[config.mk]
export PLATFORM = asap7
export DESIGN_NAME = conv_pixel_sched
export DESIGN_NICKNAME = d
export VERILOG_FILES = /design/src/rtl/conv_pixel_sched.sv
export SDC_FILE = /design/constraint.sdc
export NUM_CORES = 1
export LEC_CHECK = 0
export ABC_CLOCK_PERIOD_IN_PS = 500
export BUFFER_PORTS_ARGS = -buffer_cell BUFx4_ASAP7_75t_R
export CORE_MARGIN = 0.5
export CORE_UTILIZATION = 45
export CORNER = BC
export DETAILED_ROUTE_END_ITERATION = 7
export GPL_TIMING_DRIVEN = 0
export PLACE_DENSITY_LB_ADDON = 0.2
export SLEW_MARGIN = 40
export SYNTH_ARGS = -nofsm -noshare
export SYNTH_HDL_FRONTEND = slang
export SYNTH_SLANG_ARGS = --single-unit
[constraint.sdc]
# times in ps, capacitances in fF
create_clock -name clk -period 500 [get_ports clk]
set_clock_uncertainty 10 [all_clocks]
set_input_delay 75 -clock clk [delete_from_list [all_inputs] [get_ports clk]]
set_output_delay 75 -clock clk [all_outputs]
set_load 3 [all_outputs]
[src/rtl/conv_pixel_sched.sv]
// Convolution pixel scheduler: issues K*K tap reads per output pixel, then
// schedules the out_fm partial-sum read and write-back for each pixel.
module conv_pixel_sched #(
  parameter int K            = 3,
  parameter int PW           = 12,
  parameter int AW           = 16,
  parameter int ACC_DELAY    = 50,
  parameter int BUF_RD_DELAY = 1,
  parameter int FP_ADD_DELAY = 14
) (
  input  logic          clk,
  input  logic          rst,
  input  logic          start,
  input  logic [PW-1:0] num_pix,
  output logic          busy,
  output logic          done,
  output logic          in_fm_rd_ena,
  output logic [AW-1:0] in_fm_rd_addr,
  output logic [7:0]    weight_rd_addr,
  output logic          kernel_start,
  output logic          out_fm_rd_ena,
  output logic [PW-1:0] out_fm_rd_addr,
  output logic          out_fm_wr_ena,
  output logic [PW-1:0] out_fm_wr_addr,
  output logic [1:0]    state_dbg
);

  localparam int KK     = K * K;
  localparam int TW     = (KK > 1) ? $clog2(KK) : 1;
  localparam int RD_STG = ACC_DELAY - BUF_RD_DELAY;
  localparam int WR_STG = ACC_DELAY + FP_ADD_DELAY;
  localparam logic [TW-1:0] TAP_LAST = TW'(KK - 1);

  typedef enum logic [1:0] {IDLE = 2'd0, RUN = 2'd1, DRAIN = 2'd2, DONE = 2'd3} state_t;

  state_t        state;
  logic [PW-1:0] num_q;
  logic [PW-1:0] pix;
  logic [TW-1:0] tap;
  logic [PW-1:0] wr_cnt;
  logic [PW-1:0] rd_hold;
  logic [PW-1:0] wr_hold;

  // Stage 0 is valid in the cycle a pixel's last tap is on the outputs.
  logic [WR_STG:0] line_vld;
  logic [PW-1:0]   line_addr [0:WR_STG];

  logic          last_tap;
  logic          last_pix;
  logic          nxt_vld;
  logic [TW-1:0] nxt_tap;
  logic [PW-1:0] nxt_pix;

  assign last_tap = (tap == TAP_LAST);
  assign last_pix = (pix == num_q - PW'(1));

  // start is a one-cycle request; it is accepted only in IDLE (busy low),
  // otherwise dropped. There is no back-pressure anywhere downstream.
  always_comb begin
    nxt_vld = 1'b0;
    nxt_pix = pix;
    nxt_tap = last_tap ? '0 : tap + TW'(1);
    if (state == IDLE && start && num_pix != '0) begin
      nxt_vld = (TAP_LAST == '0);
      nxt_pix = '0;
    end else if (state == RUN && !(last_tap && last_pix)) begin
      nxt_vld = (nxt_tap == TAP_LAST);
      nxt_pix = last_tap ? pix + PW'(1) : pix;
    end
  end

  assign out_fm_rd_ena  = line_vld[RD_STG];
  assign out_fm_wr_ena  = line_vld[WR_STG];
  assign out_fm_rd_addr = out_fm_rd_ena ? line_addr[RD_STG] : rd_hold;
  assign out_fm_wr_addr = out_fm_wr_ena ? line_addr[WR_STG] : wr_hold;
  assign busy           = (state != IDLE);
  assign done           = (state == DONE);
  assign state_dbg      = state;

  always_ff @(posedge clk) begin
    if (!rst) begin
      state          <= IDLE;
      num_q          <= '0;
      pix            <= '0;
      tap            <= '0;
      wr_cnt         <= '0;
      rd_hold        <= '0;
      wr_hold        <= '0;
      line_vld       <= '0;
      in_fm_rd_ena   <= 1'b0;
      in_fm_rd_addr  <= '0;
      weight_rd_addr <= '0;
      kernel_start   <= 1'b0;
      for (int i = 0; i <= WR_STG; i++) line_addr[i] <= '0;
    end else begin
      line_vld[0]  <= nxt_vld;
      line_addr[0] <= nxt_pix;
      for (int i = 1; i <= WR_STG; i++) begin
        line_vld[i]  <= line_vld[i-1];
        line_addr[i] <= line_addr[i-1];
      end
      if (out_fm_rd_ena) rd_hold <= line_addr[RD_STG];
      if (out_fm_wr_ena) wr_hold <= line_addr[WR_STG];
      in_fm_rd_ena <= 1'b0;
      kernel_start <= 1'b0;

      case (state)
        IDLE: begin
          if (start) begin
            if (num_pix != '0) begin
              num_q          <= num_pix;
              tap            <= '0;
              pix            <= '0;
              wr_cnt         <= '0;
              in_fm_rd_ena   <= 1'b1;
              kernel_start   <= 1'b1;
              weight_rd_addr <= '0;
              in_fm_rd_addr  <= '0;
              state          <= RUN;
            end else begin
              state <= DONE;
            end
          end
        end
        RUN: begin
          wr_cnt <= wr_cnt + PW'(out_fm_wr_ena);
          if (last_tap && last_pix) begin
            state <= DRAIN;
          end else begin
            tap            <= nxt_tap;
            pix            <= nxt_pix;
            in_fm_rd_ena   <= 1'b1;
            kernel_start   <= (nxt_tap == '0);
            weight_rd_addr <= 8'(nxt_tap);
            // pixel*K*K+tap advances by exactly one per issued tap.
            in_fm_rd_addr  <= in_fm_rd_addr + AW'(1);
          end
        end
        DRAIN: begin
          wr_cnt <= wr_cnt + PW'(out_fm_wr_ena);
          if (wr_cnt + PW'(out_fm_wr_ena) == num_q) state <= DONE;
        end
        DONE: state <= IDLE;
        default: state <= IDLE;
      endcase
    end
  end

endmodule

==> results of run 1 <==
[state kept, by name, indices dropped and copies added, names as in the netlist]
signal,flops
in_fm_rd_addr,16
in_fm_rd_ena,1
kernel_start,1
line_addr,780
line_vld,65
num_q,12
pix,12
rd_hold,12
state_dbg,2
weight_rd_addr,4
wr_cnt,12
wr_hold,12
[synth_stat cells, types with 2 or more instances]
cell                  instances  share of area [%]
OA31x2_ASAP7_75t_R            3               0.16
OAI22x1_ASAP7_75t_R           2              0.072
AND2x2_ASAP7_75t_R           66                1.4
XNOR2x1_ASAP7_75t_R           2              0.087
AOI211x1_ASAP7_75t_R          8               0.35
OR5x1_ASAP7_75t_R             6               0.17
NOR2x1_ASAP7_75t_R          842                 18
AND3x2_ASAP7_75t_R            2              0.051
AND4x1_ASAP7_75t_R           16               0.41
NOR3x1_ASAP7_75t_R            2              0.080
AO221x2_ASAP7_75t_R           2              0.080
AO21x1_ASAP7_75t_R           24               0.52
INVx1_ASAP7_75t_R            67               0.73
BUFx6f_ASAP7_75t_R            6               0.22
DFFHQNx1_ASAP7_75t_R        929                 67
OR3x1_ASAP7_75t_R            21               0.46
AND5x1_ASAP7_75t_R            6               0.17
XNOR2x2_ASAP7_75t_R          17               0.68
AO221x1_ASAP7_75t_R           4               0.14
AND3x1_ASAP7_75t_R           25               0.54
OAI21x1_ASAP7_75t_R           5               0.14
OR4x1_ASAP7_75t_R            17               0.43
INVx2_ASAP7_75t_R             2              0.029
OA211x2_ASAP7_75t_R          25               0.72
XOR2x2_ASAP7_75t_R           16               0.64
BUFx2_ASAP7_75t_R           126                2.3
AO31x2_ASAP7_75t_R           12               0.69
AOI21x1_ASAP7_75t_R          29               0.84
OA21x2_ASAP7_75t_R           35               0.89
NAND2x1_ASAP7_75t_R          36               0.78
BUFx3_ASAP7_75t_R             6               0.13
OR2x2_ASAP7_75t_R            11               0.24
[critical path, stage by stage, from the launching register on]
cell	delay (ps)
DFFHQNx1_ASAP7_75t_R	35
BUFx3_ASAP7_75t_R	21
INVx1_ASAP7_75t_R	39
BUFx2_ASAP7_75t_R	36
AOI21x1_ASAP7_75t_R	18
BUFx4_ASAP7_75t_R	25
[layout make-up]
class	instances	area [sq um]
Buffer	139	10.8
Clock buffer	67	17.2
Clock inverter	9	1.53
Fill cell	3843	450
Inverter	69	3.05
Multi-Input combinational cell	1240	118
Sequential cell	929	271
Tap cell	276	8.05
Tie cell	4	0.175
Timing Repair Buffer	66	6.74
[where the power goes]
group          internal [W]  switching [W]
clock              0.000987       0.000931
combinational     0.0000959       0.000163
sequential          0.00281     0.00000793
[kinds of logic (layout without fill, tap and decap cells)]
group                  count (synthesis)  in the layout
AO/OA/AOI/OAI                        152            152
XOR/XNOR                              35             35
buffers and inverters                208            350
flip-flops                           929            929
other                                  1              4
AND/OR/NAND/NOR                     1053           1053
[through the flow]
| stage | std cells | utilization [%] | area (sq um) | power [W] | worst slack [ps] |
|---|---|---|---|---|---|
| 6_report | 2799 | 49.3 | 437 | 0.00499 | 144 |
| 5_1_grt | 2799 | 49.3 | 437 | 0.00510 | 129 |
| 4_1_cts | 2799 | 49.3 | 437 | 0.00502 | 142 |
| 3_5_place_dp | 2723 | 47.1 | 418 | 0.00317 | 177 |
| 3_3_place_gp | 2723 | 47.1 | 418 | 0.00317 | 180 |
| 2_1_floorplan | 2381 | - | 403 | 0.00313 | 212 |
[worst min path at each step]
stage	start	to	slack [ps]	cells past startpoint
3_3_place_gp	line_vld[50]$_SDFF_PN0_	line_vld[51]$_SDFF_PN0_	21	1
4_1_cts	num_pix[7]	num_q[7]$_SDFFE_PN0P_	5	2
6_report	num_pix[3]	num_q[3]$_SDFFE_PN0P_	11	2
5_1_grt	num_pix[5]	num_q[5]$_SDFFE_PN0P_	5	2
3_5_place_dp	line_vld[50]$_SDFF_PN0_	line_vld[51]$_SDFF_PN0_	20	1
2_1_floorplan	line_vld[50]$_SDFF_PN0_	line_vld[51]$_SDFF_PN0_	20	1
[layer usage]
layer | track usage (%) | share of wire [%] | vias to the layer above
M7 | 0 | 0 | -
M6 | 0 | 0 | 0
M5 | 1.32 | 2.4 | 0
M4 | 1.51 | 5.5 | 106
M3 | 13.3 | 48 | 489
M2 | 15.9 | 44 | 9562
M1 | - | - | 7551
==> impl_table.tex, run 1 <==
\begin{tabular}{lr}
\hline
Metric & Value \\
\hline
\multicolumn{2}{l}{\textbf{Clock network}} \\
Number of buffers inserted for hold repair after clock tree synthesis & 0 \\
H-tree depth & 2 \\
Clock transition time at the flip-flop clock pins of the worst setup and hold paths & 16 ps \\
Clock insertion delay at the later pin of the skew report & 80 ps \\
Number of buffers created by CTS & 44 \\
Root buf cell & BUFx8\_ASAP7\_75t\_R \\
CTS Sinks & 929 \\
Post-cts resize count & 0 \\
Clk buf depth & 3 \\
Number of post-CTS setup repair buffers & 0 \\
Clock tree from TritonCTS & built \\
\multicolumn{2}{l}{\textbf{Yosys}} \\
Syn Inst Count & 2378 \\
Count of distinct cell types in the synthesized netlist & 40 \\
Number of storage elements in the synthesis netlist & 929 \\
Post-synthesis async set-or-reset flop share & 0\% \\
Post-synthesis compound-gate area fraction & 4.76\% \\
Dominant combinational cell family by area after synthesis & simple AND/OR/NAND/NOR gates \\
Post-synthesis share of cell area spent on and, or, nand and nor gates & 23.2\% \\
Xor/xnor share of the synthesized area & 1.40\% \\
Count of warnings emitted by yosys & 2 \\
Main synth FF type & DFFHQNx1\_ASAP7\_75t\_R \\
Sequential area share after synthesis & 67.2\% \\
Summed instance area of the synthesized netlist & 403 sq um \\
Average cell area after synthesis & between 0.15 and 0.2 sq um \\
Adder-cell share of the synthesized area & 0\% \\
\multicolumn{2}{l}{\textbf{Critical path}} \\
Required time at the endpoint of the critical path & 415 ps \\
Register-to-register setup slack & 188 ps \\
Startpoint of the most critical register-to-register path & num\_q[1]\$\_SDFFE\_PN0P\_ \\
Class of the most critical setup path & flip-flop to output pin \\
Endpoint class of the critical path & output pin \\
Cell depth of the worst flop-to-flop path & 10 \\
Highest net fanout along the worst path & 10 \\
Source of the critical timing path & line\_vld[64]\$\_SDFF\_PN0\_ \\
Critical Path AT & 271 ps \\
Termination of the worst setup path & out\_fm\_wr\_addr[6] \\
Worst Setup Start Kind & flip-flop \\
R2R Path End & in\_fm\_rd\_addr[14]\$\_SDFFE\_PN0P\_ \\
\multicolumn{2}{l}{\textbf{Die}} \\
Std-Cell Core Area & 887 sq um \\
Die boundary width & 30.9 microns \\
Initial Utilization & around 45\% \\
Die area & 957 sq um \\
Floorplan die height & 30.9 microns \\
Number of cell rows & 110 \\
Top-level port count & 71 \\
\multicolumn{2}{l}{\textbf{Layout}} \\
Antenna diodes & 0 \\
Most common library cell in the layout ignoring fill and taps & DFFHQNx1\_ASAP7\_75t\_R \\
Share of layout cells above drive strength 1 & 18.8\% \\
Final net count & approximately 2500 \\
Highest-count cells in the layout ignoring fill and taps & 929 x DFFHQNx1\_ASAP7\_75t\_R, 842 x NOR2x1\_ASAP7\_75t\_R, 133 x BUFx2\_ASAP7\_75t\_R, 67 x INVx1\_ASAP7\_75t\_R \\
Signed area change from the synthesized netlist to the final layout & 8.36\% \\
\multicolumn{2}{l}{\textbf{Routing}} \\
Detailed-route wire length & 5110 microns \\
Number of nets still failing antenna checks after routing & 0 \\
Via count of the routed design & 17700 \\
M3 Wirelength & 2450 microns \\
Remaining design rule violation count & 0 \\
DR WL M4 & roughly 280 microns \\
Post-DR vias/cell & 6.33 \\
Wire length per cell after detailed routing & between 1.5 and 2 microns \\
Number of search-and-repair iterations in the first detailed-routing pass & 4 \\
M2 Wirelength & 2260 microns \\
First-iteration detailed-routing DRC count & 502 \\
\multicolumn{2}{l}{\textbf{Global route}} \\
Wire length of the first global-routing pass & 8370 microns \\
Largest net degree at the start of global routing & 27 \\
Gr ovfl total & 0 \\
Total GRT Usage & 6.55\% \\
Vias in the first global route & 17400 \\
\multicolumn{2}{l}{\textbf{Power and ir drop}} \\
Worst VDD drop & about 0.0041 V \\
Total power per unit cell area & 11400 mW/mm\^{}2 \\
Cell leakage power & 242 nW \\
\multicolumn{2}{l}{\textbf{Timing}} \\
Final worst-path cycle share & 71.1\% \\
Fin. max-slew vios & 0 \\
Min Tclk post-route & 356 ps \\
Hold slack & 10.7 ps \\
Max Clock Freq & between 2000 and 3000 MHz \\
Setup violators final & 0 \\
Final count of hold timing violations & 0 \\
Least-Margin Pin Slew & 77.2 ps \\
Unrepaired setup endpoints after global routing & no \\
Headroom to the max-slew limit & 75.9\% \\
Setup TNS & 0 ps \\
\multicolumn{2}{l}{\textbf{Run}} \\
Reported max-cap violation count & 0 \\
\multicolumn{2}{l}{\textbf{Outcome}} \\
Result of the run & finished clean \\
\multicolumn{2}{l}{\textbf{Placement}} \\
Weighted congestion at the end of routability-driven global placement & roughly 0.54 \\
Count of buffers inserted at the top-level ports & 66 \\
HPWL after DPL & 3660 microns \\
\multicolumn{2}{l}{\textbf{Hold path}} \\
Path category of the worst min-delay check & primary input to flip-flop \\
\hline
\end{tabular}
(Power assumes the default switching activity.)
==> run 2: changes to the inputs <==
--- a/config.mk
+++ b/config.mk
@@ -5,7 +5,8 @@
 export SDC_FILE = /design/constraint.sdc
 export NUM_CORES = 1
 export LEC_CHECK = 0
-export ABC_CLOCK_PERIOD_IN_PS = 500
+export ABC_AREA = 1
+export ABC_CLOCK_PERIOD_IN_PS = 340
 export BUFFER_PORTS_ARGS = -buffer_cell BUFx4_ASAP7_75t_R
 export CORE_MARGIN = 0.5
 export CORE_UTILIZATION = 45
==> constraint.sdc (replaced) <==
# times in ps, capacitances in fF
create_clock -name clk -period 340 [get_ports clk]
set_clock_uncertainty 10 [all_clocks]
set_input_delay 51 -clock clk [delete_from_list [all_inputs] [get_ports clk]]
set_output_delay 51 -clock clk [all_outputs]
set_load 3 [all_outputs]
==> run 2 against run 1 <==
Against the previous run: global-route usage shrank 0.068 points; setup slack worse by 120 ps; area after synthesis up 1.5%; largest cell class unchanged; critical path type is now flip-flop to flip-flop.
==> impl_table.tex, run 2 <==
\begin{tabular}{lr}
\hline
Metric & Value \\
\hline
\multicolumn{2}{l}{\textbf{Routing}} \\
Wire length per cell after detailed routing & 1.73 microns (was 1.83 microns) \\
Number of search-and-repair iterations in the first detailed-routing pass & 3 (was 4) \\
First-iteration detailed-routing DRC count & 468 (was 502) \\
Post-DR vias/cell & 6.08 (was 6.33) \\
Via count of the routed design & 17700 (about the same) \\
Detailed-route wire length & 5030 microns (was 5110 microns) \\
Remaining design rule violation count & 0 (unchanged) \\
Number of nets still failing antenna checks after routing & 0 (unchanged) \\
\multicolumn{2}{l}{\textbf{Critical path}} \\
Class of the most critical setup path & flip-flop to flip-flop (was flip-flop to output pin) \\
Endpoint class of the critical path & flip-flop (was output pin) \\
Register-to-register setup slack & 21 ps (was 188 ps) \\
Highest net fanout along the worst path & 10 (unchanged) \\
Critical Path AT & 366 ps (was 271 ps) \\
R2R Path End & line\_addr[0][2]\$\_SDFF\_PN0\_ (was in\_fm\_rd\_addr[14]\$\_SDFFE\_PN0P\_) \\
Termination of the worst setup path & line\_addr[0][2]\$\_SDFF\_PN0\_ (was out\_fm\_wr\_addr[6]) \\
Startpoint of the most critical register-to-register path & num\_q[2]\$\_SDFFE\_PN0P\_ (was num\_q[1]\$\_SDFFE\_PN0P\_) \\
Required time at the endpoint of the critical path & 387 ps (was 415 ps) \\
Source of the critical timing path & num\_q[2]\$\_SDFFE\_PN0P\_ (was line\_vld[64]\$\_SDFF\_PN0\_) \\
Worst Setup Start Kind & flip-flop (unchanged) \\
Cell depth of the worst flop-to-flop path & 15 (was 10) \\
\multicolumn{2}{l}{\textbf{Yosys}} \\
Average cell area after synthesis & 0.166 sq um (was 0.170 sq um) \\
Summed instance area of the synthesized netlist & 409 sq um (was 403 sq um) \\
Syn Inst Count & 2459 (was 2378) \\
Count of warnings emitted by yosys & 2 (unchanged) \\
Most common cell in the netlist & DFFHQNx1\_ASAP7\_75t\_R (unchanged) \\
Top cell types by occurrence after synthesis & 929 x DFFHQNx1\_ASAP7\_75t\_R, 899 x NOR2x1\_ASAP7\_75t\_R, 126 x BUFx2\_ASAP7\_75t\_R (was 929 x DFFHQNx1\_ASAP7\_75t\_R, 842 x NOR2x1\_ASAP7\_75t\_R, 126 x BUFx2\_ASAP7\_75t\_R) \\
Post-synth top area share & 66.2\% (was 67.2\%) \\
Number of storage elements in the synthesis netlist & 929 (unchanged) \\
Post-synthesis async set-or-reset flop share & 0\% (unchanged) \\
Cell types occupying the most area after synthesis & DFFHQNx1\_ASAP7\_75t\_R 66\%, NOR2x1\_ASAP7\_75t\_R 19\%, BUFx2\_ASAP7\_75t\_R 2.2\%, AOI21x1\_ASAP7\_75t\_R 2.1\%, AND2x2\_ASAP7\_75t\_R 1.7\% (was DFFHQNx1\_ASAP7\_75t\_R 67\%, NOR2x1\_ASAP7\_75t\_R 18\%, BUFx2\_ASAP7\_75t\_R 2.3\%, AND2x2\_ASAP7\_75t\_R 1.4\%, OA21x2\_ASAP7\_75t\_R 0.89\%) \\
Main synth FF type & DFFHQNx1\_ASAP7\_75t\_R (unchanged) \\
Cell accounting for the most synthesized area & DFFHQNx1\_ASAP7\_75t\_R (unchanged) \\
Count of distinct cell types in the synthesized netlist & 32 (was 40) \\
Sequential area share after synthesis & 66.2\% (was 67.2\%) \\
\multicolumn{2}{l}{\textbf{Clock network}} \\
Number of buffers created by CTS & 44 (unchanged) \\
Clock insertion delay at the later pin of the skew report & 78 ps (was 80 ps) \\
Clock tree from TritonCTS & built (unchanged) \\
Clock transition time at the flip-flop clock pins of the worst setup and hold paths & 19 ps (was 16 ps) \\
H-tree depth & 2 (unchanged) \\
Clk buf depth & 3 (unchanged) \\
CTS Sinks & 929 (unchanged) \\
Root buf cell & BUFx8\_ASAP7\_75t\_R (unchanged) \\
\multicolumn{2}{l}{\textbf{Power and ir drop}} \\
Overall power & 0.00786 W (was 0.00499 W) \\
Cell leakage power & 245 nW (was 242 nW) \\
Worst VDD drop & 0.00578 V (was 0.00412 V) \\
Total power per unit cell area & 17700 mW/mm\^{}2 (was 11400 mW/mm\^{}2) \\
\multicolumn{2}{l}{\textbf{Layout}} \\
Highest-count cells in the layout ignoring fill and taps & 929 x DFFHQNx1\_ASAP7\_75t\_R, 899 x NOR2x1\_ASAP7\_75t\_R, 159 x BUFx2\_ASAP7\_75t\_R (was 929 x DFFHQNx1\_ASAP7\_75t\_R, 842 x NOR2x1\_ASAP7\_75t\_R, 133 x BUFx2\_ASAP7\_75t\_R, 67 x INVx1\_ASAP7\_75t\_R) \\
Share of layout cells above drive strength 1 & 16.9\% (was 18.8\%) \\
Core occupancy in the finished layout & 49.3\% (about the same) \\
Signed area change from the synthesized netlist to the final layout & 8.72\% (was 8.36\%) \\
Final net count & 2614 (was 2508) \\
Final instance count without filler cells & 2909 (was 2799) \\
Most common library cell in the layout ignoring fill and taps & DFFHQNx1\_ASAP7\_75t\_R (unchanged) \\
Max FFs per register & 780 (unchanged) \\
Register ranked first by flip-flop count & line\_addr (unchanged) \\
Antenna diodes & 0 (unchanged) \\
Top Registers & line\_addr x780, line\_vld x65, in\_fm\_rd\_addr x16 (unchanged) \\
\multicolumn{2}{l}{\textbf{Timing}} \\
Final worst-path cycle share & 93.8\% \\
Min Tclk post-route & 319 ps \\
Max Clock Freq & 3140 MHz \\
Final count of hold timing violations & 0 (unchanged) \\
Hold slack & 7.38 ps (was 10.7 ps) \\
Least-Margin Pin Slew & 94.5 ps (was 77.2 ps) \\
Fin. max-slew vios & 0 (unchanged) \\
Setup TNS & 0 ps (unchanged) \\
Unrepaired setup endpoints after global routing & no (unchanged) \\
Setup violators final & 0 (unchanged) \\
Headroom to the max-slew limit & 70.5\% (was 75.9\%) \\
\multicolumn{2}{l}{\textbf{Global route}} \\
Wire length of the first global-routing pass & 8450 microns (was 8370 microns) \\
Vias in the first global route & 17800 (was 17400) \\
Largest net degree at the start of global routing & 29 (was 27) \\
Total GRT Usage & 6.48\% (was 6.55\%) \\
Gr ovfl total & 0 (unchanged) \\
\multicolumn{2}{l}{\textbf{Placement}} \\
Placed Cells incl. Taps & 2805 (was 2723) \\
HPWL after DPL & 3620 microns (was 3660 microns) \\
Count of buffers inserted at the top-level ports & 65 (was 66) \\
Weighted congestion at the end of routability-driven global placement & 0.528 (was 0.544) \\
\multicolumn{2}{l}{\textbf{Die}} \\
Die area & 970 sq um (was 957 sq um) \\
Top-level port count & 71 (unchanged) \\
Initial Utilization & 45.4\% (was 45.5\%) \\
Floorplan die height & 31.1 microns (was 30.9 microns) \\
Die boundary width & 31.1 microns (was 30.9 microns) \\
Std-Cell Core Area & 901 sq um (was 887 sq um) \\
Number of cell rows & 111 (was 110) \\
\multicolumn{2}{l}{\textbf{Run}} \\
Reported max-cap violation count & 0 (unchanged) \\
\multicolumn{2}{l}{\textbf{Hold path}} \\
Path category of the worst min-delay check & primary input to flip-flop (unchanged) \\
Hold path start & rst (was num\_pix[3]) \\
\multicolumn{2}{l}{\textbf{Outcome}} \\
Result of the run & finished clean (unchanged) \\
\hline
\end{tabular}
-- run 2: changes by cell type after synthesis, moves of 13 or more --
cell	before	now
OA211x2_ASAP7_75t_R	25	12
NAND3x1_ASAP7_75t_R	1	15
OAI21x1_ASAP7_75t_R	5	29
AOI21x1_ASAP7_75t_R	29	75
NOR2x1_ASAP7_75t_R	842	899
OR3x1_ASAP7_75t_R	21	4
AND2x2_ASAP7_75t_R	66	79
OA21x2_ASAP7_75t_R	35	7
AND4x1_ASAP7_75t_R	16	2
NAND2x1_ASAP7_75t_R	36	79
-- run 2: where the power goes --
| part | internal [W] | switching [W] | leakage, nW |
|---|---|---|---|
| Sequential | 0.00416 | 0.0000231 | 153 |
| Clock | 0.00148 | 0.00136 | 18.2 |
| Combinational | 0.000311 | 0.000531 | 73.8 |
| Total | 0.00595 | 0.00192 | 245 |
-- run 2: worst max-delay path, stage by stage (launching register included) --
cell and delay, ps:
DFFHQNx1_ASAP7_75t_R 53, NAND2x1_ASAP7_75t_R 26, NOR2x2_ASAP7_75t_R 21, NAND2x2_ASAP7_75t_R 17, XOR2x1_ASAP7_75t_R 20, INVx1_ASAP7_75t_R 9
NAND2x1_ASAP7_75t_R 12, NAND2x2_ASAP7_75t_R 10, NOR2x1_ASAP7_75t_R 9, NAND2x1_ASAP7_75t_R 11, OAI21x1_ASAP7_75t_R 20, NAND2x2_ASAP7_75t_R 23
INVx4_ASAP7_75t_R 12, BUFx12f_ASAP7_75t_R 17, NAND2x2_ASAP7_75t_R 9, AOI21x1_ASAP7_75t_R 11
-- run 2: cell type report --
cell class,count,area [sq um]
buffer,131,9.97
multi-input combinational,1317,124
clock inverter,9,1.20
fill,3885,457
sequential,929,271
inverter,81,3.60
timing repair buffer,91,8.56
tap,278,8.11
clock buffer,69,17.7
tie,4,0.175
-- run 2: what timing repair did --
action                                 4_1_cts  5_1_grt
endpoints found under the hold margin       12        0
resized for setup                            0        0
setup endpoints to repair                    3        0
hold buffers                                24        0
setup buffers                                2        0
-- run 2: cell families after synthesis --
kind of cell | share of synthesized area (%)
AOI/OAI and AO/OA | 4.34
xor gates and xnor gates | 1.22
buffers and inverters | 3.32
DFF | 66.2
other | 0.0107
and+or+nand+nor | 24.9
-- run 2: worst min-delay path by stage --
| stage | depth (start not counted) | slack [ps] | to |
|---|---|---|---|
| 6_report | 2 | 7 | num_q[11]$_SDFFE_PN0P_ |
| 5_1_grt | 2 | 5 | num_q[11]$_SDFFE_PN0P_ |
| 4_1_cts | 2 | 3 | num_q[11]$_SDFFE_PN0P_ |
| 3_5_place_dp | 1 | 23 | line_addr[0][100]$_SDFF_PN0_ |
| 3_3_place_gp | 1 | 23 | line_addr[0][126]$_SDFF_PN0_ |
| 2_1_floorplan | 1 | 23 | line_addr[0][675]$_SDFF_PN0_ |
-- run 2: stage by stage --
stage / setup slack [ps] / cell area, sq um
3_3_place_gp: -11.3 / 424
5_1_grt: 12.1 / 445
3_5_place_dp: -12.1 / 424
6_report: 21.1 / 445
2_1_floorplan: 43.7 / 409
4_1_cts: 25.3 / 445
-- run 2: metal layers --
metal | wire (microns) | GRT usage [%]
M6 | 1 | 0
M7 | 0 | 0
M3 | 2400 | 13.1
M2 | 2300 | 16.0
M5 | 118 | 1.30
M4 | 211 | 1.21
